`src/rtl/keypad_matrix_scanner_if.sv`:
```
// Key event handshake between the keypad scanner (master) and its consumer (slave).
// key_release exists only when KEYPAD_RELEASE_EVT_EN is defined.
interface keypad_matrix_scanner_if #(
    parameter int KW = 4
);
    logic [KW-1:0] key_code;
    logic          key_valid;
    logic          key_ready;
`ifdef KEYPAD_RELEASE_EVT_EN
    logic          key_release;

    modport master (output key_code, key_valid, key_release, input key_ready);
    modport slave  (input key_code, key_valid, key_release, output key_ready);
`else
    modport master (output key_code, key_valid, input key_ready);
    modport slave  (input key_code, key_valid, output key_ready);
`endif
endinterface

```
`src/rtl/keypad_matrix_scanner.sv`:
```
// ROWS x COLS keypad scanner: column strobing, frame debounce, key events via valid/ready.
// Optional release events are enabled with `define KEYPAD_RELEASE_EVT_EN.
module keypad_matrix_scanner #(
    parameter int ROWS     = 4,
    parameter int COLS     = 4,
    parameter int SCAN_DIV = 4,
    parameter int DEBOUNCE = 3,
    parameter int KW       = $clog2(ROWS*COLS)
) (
    input  logic                   clk,
    input  logic                   rst_n,
    input  logic [ROWS-1:0]        fila,
    output logic [COLS-1:0]        col,
    output logic [ROWS*COLS-1:0]   pressed_map,
    output logic                   multi,
    keypad_matrix_scanner_if.master evt
);
    localparam int N  = ROWS*COLS;
    localparam int DW = $clog2(SCAN_DIV);
    localparam int CW = (COLS > 1) ? $clog2(COLS) : 1;
    localparam int SW = $clog2(DEBOUNCE+1);

    logic [DW-1:0] r_dwell;
    logic [CW-1:0] r_colidx;
    logic [N-1:0]  r_raw, r_prev, r_pressed, r_pend;
    logic [SW-1:0] r_stable;
    logic [KW-1:0] r_code;
    logic          r_valid;

    logic          w_term, w_frame_end, w_upd, w_ack, w_hold, w_any;
    logic [N-1:0]  w_raw_nxt, w_set_p, w_clr, w_pend_nxt;
    logic [SW-1:0] w_stab_nxt;
    logic [KW-1:0] w_nxt_code;

    function automatic logic [KW-1:0] lowest(input logic [N-1:0] v);
        lowest = '0;
        for (int i = N-1; i >= 0; i--)
            if (v[i]) lowest = KW'(i);
    endfunction

    assign w_term      = (r_dwell == DW'(SCAN_DIV-1));
    assign w_frame_end = w_term && (r_colidx == CW'(COLS-1));

    // The frame compare uses raw with the last column's sample already merged in.
    always_comb begin
        w_raw_nxt = r_raw;
        for (int r = 0; r < ROWS; r++)
            w_raw_nxt[r*COLS + int'(r_colidx)] = fila[r];
    end

    assign w_stab_nxt = (w_raw_nxt == r_prev)
                      ? ((r_stable == SW'(DEBOUNCE)) ? r_stable : r_stable + SW'(1))
                      : SW'(1);
    assign w_upd   = w_frame_end && (w_stab_nxt == SW'(DEBOUNCE)) && (w_raw_nxt != r_pressed);
    assign w_set_p = w_upd ? (w_raw_nxt & ~r_pressed) : '0;

    assign w_ack  = r_valid && evt.key_ready;
    assign w_hold = r_valid && !evt.key_ready;
    assign w_clr  = w_ack ? (N'(1) << r_code) : '0;

`ifdef KEYPAD_RELEASE_EVT_EN
    logic [N-1:0] r_prel, w_prel_nxt, w_set_r;
    logic         r_rel, w_nxt_rel;

    assign w_set_r    = w_upd ? (r_pressed & ~w_raw_nxt) : '0;
    // Clear only the mask that the accepted event came from; a same-cycle set still wins.
    assign w_prel_nxt = (r_prel & ~(r_rel ? w_clr : '0)) | w_set_r;
    assign w_pend_nxt = (r_pend & ~(r_rel ? '0 : w_clr)) | w_set_p;
    assign w_any      = (|w_pend_nxt) || (|w_prel_nxt);
    assign evt.key_release = r_rel;

    always_comb begin
        w_nxt_code = r_code;
        w_nxt_rel  = r_rel;
        if (|w_pend_nxt) begin
            w_nxt_code = lowest(w_pend_nxt);
            w_nxt_rel  = 1'b0;
        end else if (|w_prel_nxt) begin
            w_nxt_code = lowest(w_prel_nxt);
            w_nxt_rel  = 1'b1;
        end
    end

    always_ff @(posedge clk or negedge rst_n) begin
        if (!rst_n) begin
            r_prel <= '0;
            r_rel  <= 1'b0;
        end else begin
            r_prel <= w_prel_nxt;
            if (!w_hold) r_rel <= w_nxt_rel;
        end
    end
`else
    assign w_pend_nxt = (r_pend & ~w_clr) | w_set_p;
    assign w_any      = |w_pend_nxt;

    always_comb begin
        w_nxt_code = r_code;
        if (|w_pend_nxt) w_nxt_code = lowest(w_pend_nxt);
    end
`endif

    always_ff @(posedge clk or negedge rst_n) begin
        if (!rst_n) begin
            r_dwell   <= '0;
            r_colidx  <= '0;
            r_raw     <= '0;
            r_prev    <= '0;
            r_pressed <= '0;
            r_stable  <= '0;
            r_pend    <= '0;
            r_code    <= '0;
            r_valid   <= 1'b0;
        end else begin
            if (w_term) begin
                r_dwell  <= '0;
                r_colidx <= (r_colidx == CW'(COLS-1)) ? '0 : r_colidx + CW'(1);
                r_raw    <= w_raw_nxt;
            end else begin
                r_dwell  <= r_dwell + DW'(1);
            end
            if (w_frame_end) begin
                r_prev   <= w_raw_nxt;
                r_stable <= w_stab_nxt;
            end
            if (w_upd) r_pressed <= w_raw_nxt;
            r_pend  <= w_pend_nxt;
            r_valid <= w_any;
            // Code is frozen while an offered event waits for the consumer.
            if (!w_hold) r_code <= w_nxt_code;
        end
    end

    assign col           = COLS'(1) << r_colidx;
    assign pressed_map   = r_pressed;
    assign multi         = |(r_pressed & (r_pressed - N'(1)));
    assign evt.key_code  = r_code;
    assign evt.key_valid = r_valid;
endmodule

```
`src/flat_wrapper.sv`:
```
// flat-port wrapper written by rule: the top's interface ports become plain ports
module keypad_matrix_scanner_flat 
#(
    parameter int ROWS     = 4,
    parameter int COLS     = 4,
    parameter int SCAN_DIV = 4,
    parameter int DEBOUNCE = 3,
    parameter int KW       = $clog2(ROWS*COLS)
)
  (clk, rst_n, fila, col, pressed_map, multi, evt_key_code, evt_key_valid, evt_key_ready);
  keypad_matrix_scanner_if #(.KW(KW)) evt_i ();
  input  logic clk;
  input  logic rst_n;
  input  logic [ROWS-1:0] fila;
  output logic [COLS-1:0] col;
  output logic [ROWS*COLS-1:0] pressed_map;
  output logic multi;
  output wire logic [$bits(evt_i.key_code)-1:0] evt_key_code;
  output wire logic [$bits(evt_i.key_valid)-1:0] evt_key_valid;
  input wire logic [$bits(evt_i.key_ready)-1:0] evt_key_ready;
  assign evt_key_code = evt_i.key_code;
  assign evt_key_valid = evt_i.key_valid;
  assign evt_i.key_ready = evt_key_ready;
  keypad_matrix_scanner #(.ROWS(ROWS), .COLS(COLS), .SCAN_DIV(SCAN_DIV), .DEBOUNCE(DEBOUNCE), .KW(KW)) u_core (.clk(clk), .rst_n(rst_n), .fila(fila), .col(col), .pressed_map(pressed_map), .multi(multi), .evt(evt_i));
endmodule
```
`config.mk`:
```
export PLATFORM = asap7
export DESIGN_NAME = keypad_matrix_scanner_flat
export DESIGN_NICKNAME = d
export VERILOG_FILES = /design/src/rtl/keypad_matrix_scanner_if.sv /design/src/rtl/keypad_matrix_scanner.sv /design/src/flat_wrapper.sv
export SDC_FILE = /design/constraint.sdc
export NUM_CORES = 1
export LEC_CHECK = 0
export BUFFER_PORTS_ARGS = -buffer_cell BUFx2_ASAP7_75t_R
export CAP_MARGIN = 20
export CORE_MARGIN = 1
export CORE_UTILIZATION = 30
export CORNER = WC
export CTS_BUF_LIST = BUFx2_ASAP7_75t_R BUFx4_ASAP7_75t_R BUFx8_ASAP7_75t_R
export CTS_CLUSTER_DIAMETER = 15
export DETAILED_ROUTE_END_ITERATION = 10
export PLACE_DENSITY = 0.55
export SLEW_MARGIN = 20
export SYNTH_ARGS = -nofsm -noshare
export SYNTH_HDL_FRONTEND = slang
export SYNTH_SLANG_ARGS = --single-unit
export TNS_END_PERCENT = 1
```
`constraint.sdc`:
```
# times in ps, capacitances in fF
create_clock -name clk -period 1900 [get_ports clk]
set_clock_uncertainty 5 [all_clocks]
set_input_delay 95 -clock clk [delete_from_list [all_inputs] [get_ports clk]]
set_output_delay 95 -clock clk [all_outputs]
set_load 2 [all_outputs]
```
==> impl_results.md <==
- Synthesized area divided by synthesized cell count: approximately 0.13 sq um
- Portion of the post-synthesis area used by sequential elements: between 30% and 40%
- Relative slew margins: around 29%
- Aggregate global routing overflow: 0
- YS warnings: 1
- Async SR Flop Fraction: 100%
- Diodes inserted: 0
- Crit Path Class: register to register
- Hold Fails Final Rpt: 0
- Sort of element at the start of the critical path: register
- Sort of element at the end of the critical path: register
- Outcome: finished clean
- Critical Path RT: approximately 2000 ps
- Pre-CTS setup slack: 853 ps
- Worst IR drop on VDD: 882 uV
- Placement Rows: 61
- Average wire per cell in the routed design: approximately 2.6 um
- Worst-case clock buffer depth: 2
- Most frequently used cell type in the post-synthesis netlist: DFFASRHQNx1_ASAP7_75t_R
- Wire length reported by the detailed router: approximately 2.2 mm
- Netlist area before placement: between 80 and 90 sq um
- Final setup violation count: 0
- Post-detailed-route count of antenna-violating nets: 0
- Post-CTS setup buffer count: 0
- Number of vias after detailed routing: ~6700
- Top-level port count: 33
- Number of hold-repair buffers added at the cts stage: 0
- Share of post-route cells with drive strength above 1: about 28%
- Clock input transition at the sequential cells of the worst setup and hold paths: about 38 ps
- Number of optimization iterations in the first detailed-route pass: 4
- Share of the synthesized area in the top cell type: between 30% and 40%
- GPL Wtd Cong: 0.594
- Most used flip-flop cell after synthesis: DFFASRHQNx1_ASAP7_75t_R
- Synth top cells by count: 75 x DFFASRHQNx1_ASAP7_75t_R, 67 x INVx1_ASAP7_75t_R, 54 x AO21x1_ASAP7_75t_R, 51 x AND3x1_ASAP7_75t_R, 44 x OA21x2_ASAP7_75t_R
- Worst path setup slack after routing: around 930 ps
- Number of nets in the layout: ~740
- Clock tree from TritonCTS: built
- Final number of max-transition violations: 0
- Setup repair after global routing missed its margin: no
- Largest driver fanout on the critical path: 36
- Type of the tightest min-delay check: input port to asynchronous set/reset pin
- Post-Synthesis Cells: 655
- Largest area contributor in the synthesized netlist: DFFASRHQNx1_ASAP7_75t_R
- Largest net degree at the start of global routing: 40
- Floorplan Core Area: approximately 270 sq um
- Die extent in y: between 15 and 20 um
- Area growth, synth to finish: 9.04%
- Post-detailed-route via-to-cell ratio: approximately 8
- All-layer global routing usage: about 7.8%
- Root cell of the clock tree: BUFx4_ASAP7_75t_R
- Horizontal extent of the die: 18.7 um
- Number of filler instances in the final layout: between 1000 and 1500
- H-tree levels: 3
- Final critical-path share of the clock period: between 50% and 60%
- End of the worst register-to-register path: u_core.evt.key_code[0]
- Worst setup slack for register-to-register paths: 927 ps
- TritonCTS buffer count: 9
- Via count of the first global-routing pass: roughly 5700
- PwrDens: 1160 mW/mm^2
- Max-cap violations: 0
- Number of port buffers: 32
- Clock latency of the later-clocked register in the worst-skew pair: between 90 and 100 ps
- DRC errors left: 0
- Number of gates resized after CTS: 0
- Worst slew pin tran: 228 ps
- Global-route wire length before repair: 3.33 mm
- Sum of negative setup slack: 0 ps
- Final period demand of the worst path: between 900 and 1000 ps
- Seq cells post-synth: 75
- Initial core utilization: slightly above 30%
- Logic depth of the worst register-to-register path: 14
- Number of clock sinks: 75
- Max frequency: around 1 GHz
- Endpoint arrival time on the critical path: a little over 1000 ps
- Drt initial violations: about 220
- Launching point of the worst reg2reg path: u_core.r_colidx[1]
- Dominant cells by area after synthesis: DFFASRHQNx1_ASAP7_75t_R 34%, AO21x1_ASAP7_75t_R 5.7%, OA21x2_ASAP7_75t_R 5.4%, AND3x1_ASAP7_75t_R 5.3%, OR3x1_ASAP7_75t_R 4.3%
- DIE AREA: 349 sq um
- Leakage power summed over all cells: 940 nW
- Half-perimeter wire length after detailed placement: 1.65 mm
- Yosys cell types: 44
-- metrics by stage --
| stage | cells | total power (W) | util [%] | instance area (sq um) | hold slack [ps] |
|---|---|---|---|---|---|
| 3_5_place_dp | 842 | 0.0000827 | 32.3 | 88.6 | 74.9 |
| 4_1_cts | 858 | 0.000106 | 32.9 | 90.2 | 16.1 |
| 5_1_grt | 862 | 0.000110 | 33.2 | 90.9 | 11.4 |
| 3_3_place_gp | 842 | 0.0000828 | 32.3 | 88.6 | 73.2 |
| 2_1_floorplan | 729 | 0.0000760 | - | 86.6 | 61.8 |
| 6_report | 862 | 0.000106 | 33.2 | 90.9 | 9.05 |
-- cells in the final DEF, fill, tap and decap left out, types with 3 or more instances in the layout --
cell,synthesis,routed
DFFASRHQNx1_ASAP7_75t_R,75,75
TIEHIx1_ASAP7_75t_R,1,75
INVx1_ASAP7_75t_R,67,67
AO21x1_ASAP7_75t_R,54,54
AND3x1_ASAP7_75t_R,51,51
OA21x2_ASAP7_75t_R,44,44
OR3x1_ASAP7_75t_R,41,41
BUFx2_ASAP7_75t_R,35,37
OR2x2_ASAP7_75t_R,30,30
NOR2x1_ASAP7_75t_R,27,27
AND2x2_ASAP7_75t_R,26,26
AOI21x1_ASAP7_75t_R,24,24
OAI21x1_ASAP7_75t_R,22,22
NAND2x1_ASAP7_75t_R,22,22
OA211x2_ASAP7_75t_R,19,19
AND4x1_ASAP7_75t_R,18,18
OR4x1_ASAP7_75t_R,13,13
AO32x1_ASAP7_75t_R,12,12
OR5x1_ASAP7_75t_R,9,9
BUFx4_ASAP7_75t_R,0,9
AOI211x1_ASAP7_75t_R,6,6
INVx2_ASAP7_75t_R,4,5
XOR2x2_ASAP7_75t_R,5,5
NAND2x2_ASAP7_75t_R,4,4
OAI22x1_ASAP7_75t_R,4,4
AOI221x1_ASAP7_75t_R,4,4
XNOR2x2_ASAP7_75t_R,4,4
INVx3_ASAP7_75t_R,1,3
AO221x1_ASAP7_75t_R,3,3
OA33x2_ASAP7_75t_R,3,3
MAJx2_ASAP7_75t_R,3,3
-- worst max-delay path, stage by stage (launching register included) --
cell and delay, ps:
DFFASRHQNx1_ASAP7_75t_R 89, BUFx2_ASAP7_75t_R 63, BUFx6f_ASAP7_75t_R 50, BUFx10_ASAP7_75t_R 46
OR3x1_ASAP7_75t_R 56, AND3x1_ASAP7_75t_R 46, OR3x1_ASAP7_75t_R 58, OR5x1_ASAP7_75t_R 73
OR4x1_ASAP7_75t_R 62, AND5x2_ASAP7_75t_R 91, AO32x1_ASAP7_75t_R 93, OR3x1_ASAP7_75t_R 61
OR3x1_ASAP7_75t_R 65, NAND2x2_ASAP7_75t_R 31, AO22x2_ASAP7_75t_R 37
-- kinds of logic (layout without fill, tap and decap cells) --
logic type	Yosys count	count (layout)	share of synthesized area, %
buffers and inverters	120	131	9.25
AND/OR/NAND/NOR	245	245	27.3
XOR/XNOR	9	9	1.73
AO/OA/AOI/OAI	202	202	27.1
other	1	75	0.0524
flip-flops	75	75	34.1
adder cells (fa/ha/maj)	3	3	0.472
-- where the power goes --
group          leakage [nW]  switching (W)  internal, W   total, W
clock network          26.6      0.0000132    0.0000105  0.0000237
registers               170     0.00000375    0.0000347  0.0000386
logic                   743      0.0000230    0.0000195  0.0000433
-- metal layers --
metal  global-route usage, %  share of wire (%)  wire length, um
M7                         0                  0                0
M2                      18.1                 38              861
M3                      16.2                 51             1140
M4                      1.77                8.4              187
M6                         0                  0                0
M5                      1.64                2.0               44
-- flip-flops by register name, summed over array words and instances (netlist names) --
signal                cells
u_core.r_raw             16
u_core.r_prev            16
u_core.r_dwell            2
u_core.evt.key_valid      1
u_core.r_pend            16
u_core.evt.key_code       4
u_core.pressed_map       16
u_core.r_stable           2
u_core.r_colidx           2
-- layout make-up --
class	count	area, sq um	area share, %
Clock buffer	12	1.34	1.48
Clock inverter	4	0.292	0.321
Tap cell	122	3.56	3.91
Timing Repair Buffer	42	3.50	3.85
Inverter	73	3.32	3.66
Multi-Input combinational cell	459	47.2	51.9
Tie cell	75	3.28	3.61
Sequential cell	75	28.4	31.3
-- worst max-delay path by stage --
| stage | startpoint | to | cells past startpoint |
|---|---|---|---|
| floorplan | u_core.r_colidx[0] | u_core.evt.key_code[0] | 14 |
| global placement | u_core.r_colidx[1] | u_core.evt.key_code[1] | 15 |
| detailed placement | u_core.r_colidx[1] | u_core.evt.key_code[1] | 15 |
| CTS | u_core.r_colidx[1] | u_core.evt.key_code[1] | 15 |
| global route | u_core.r_colidx[1] | u_core.evt.key_code[1] | 15 |
| finish | u_core.r_colidx[1] | u_core.evt.key_code[0] | 14 |
Power figures use the tool's default switching activity.
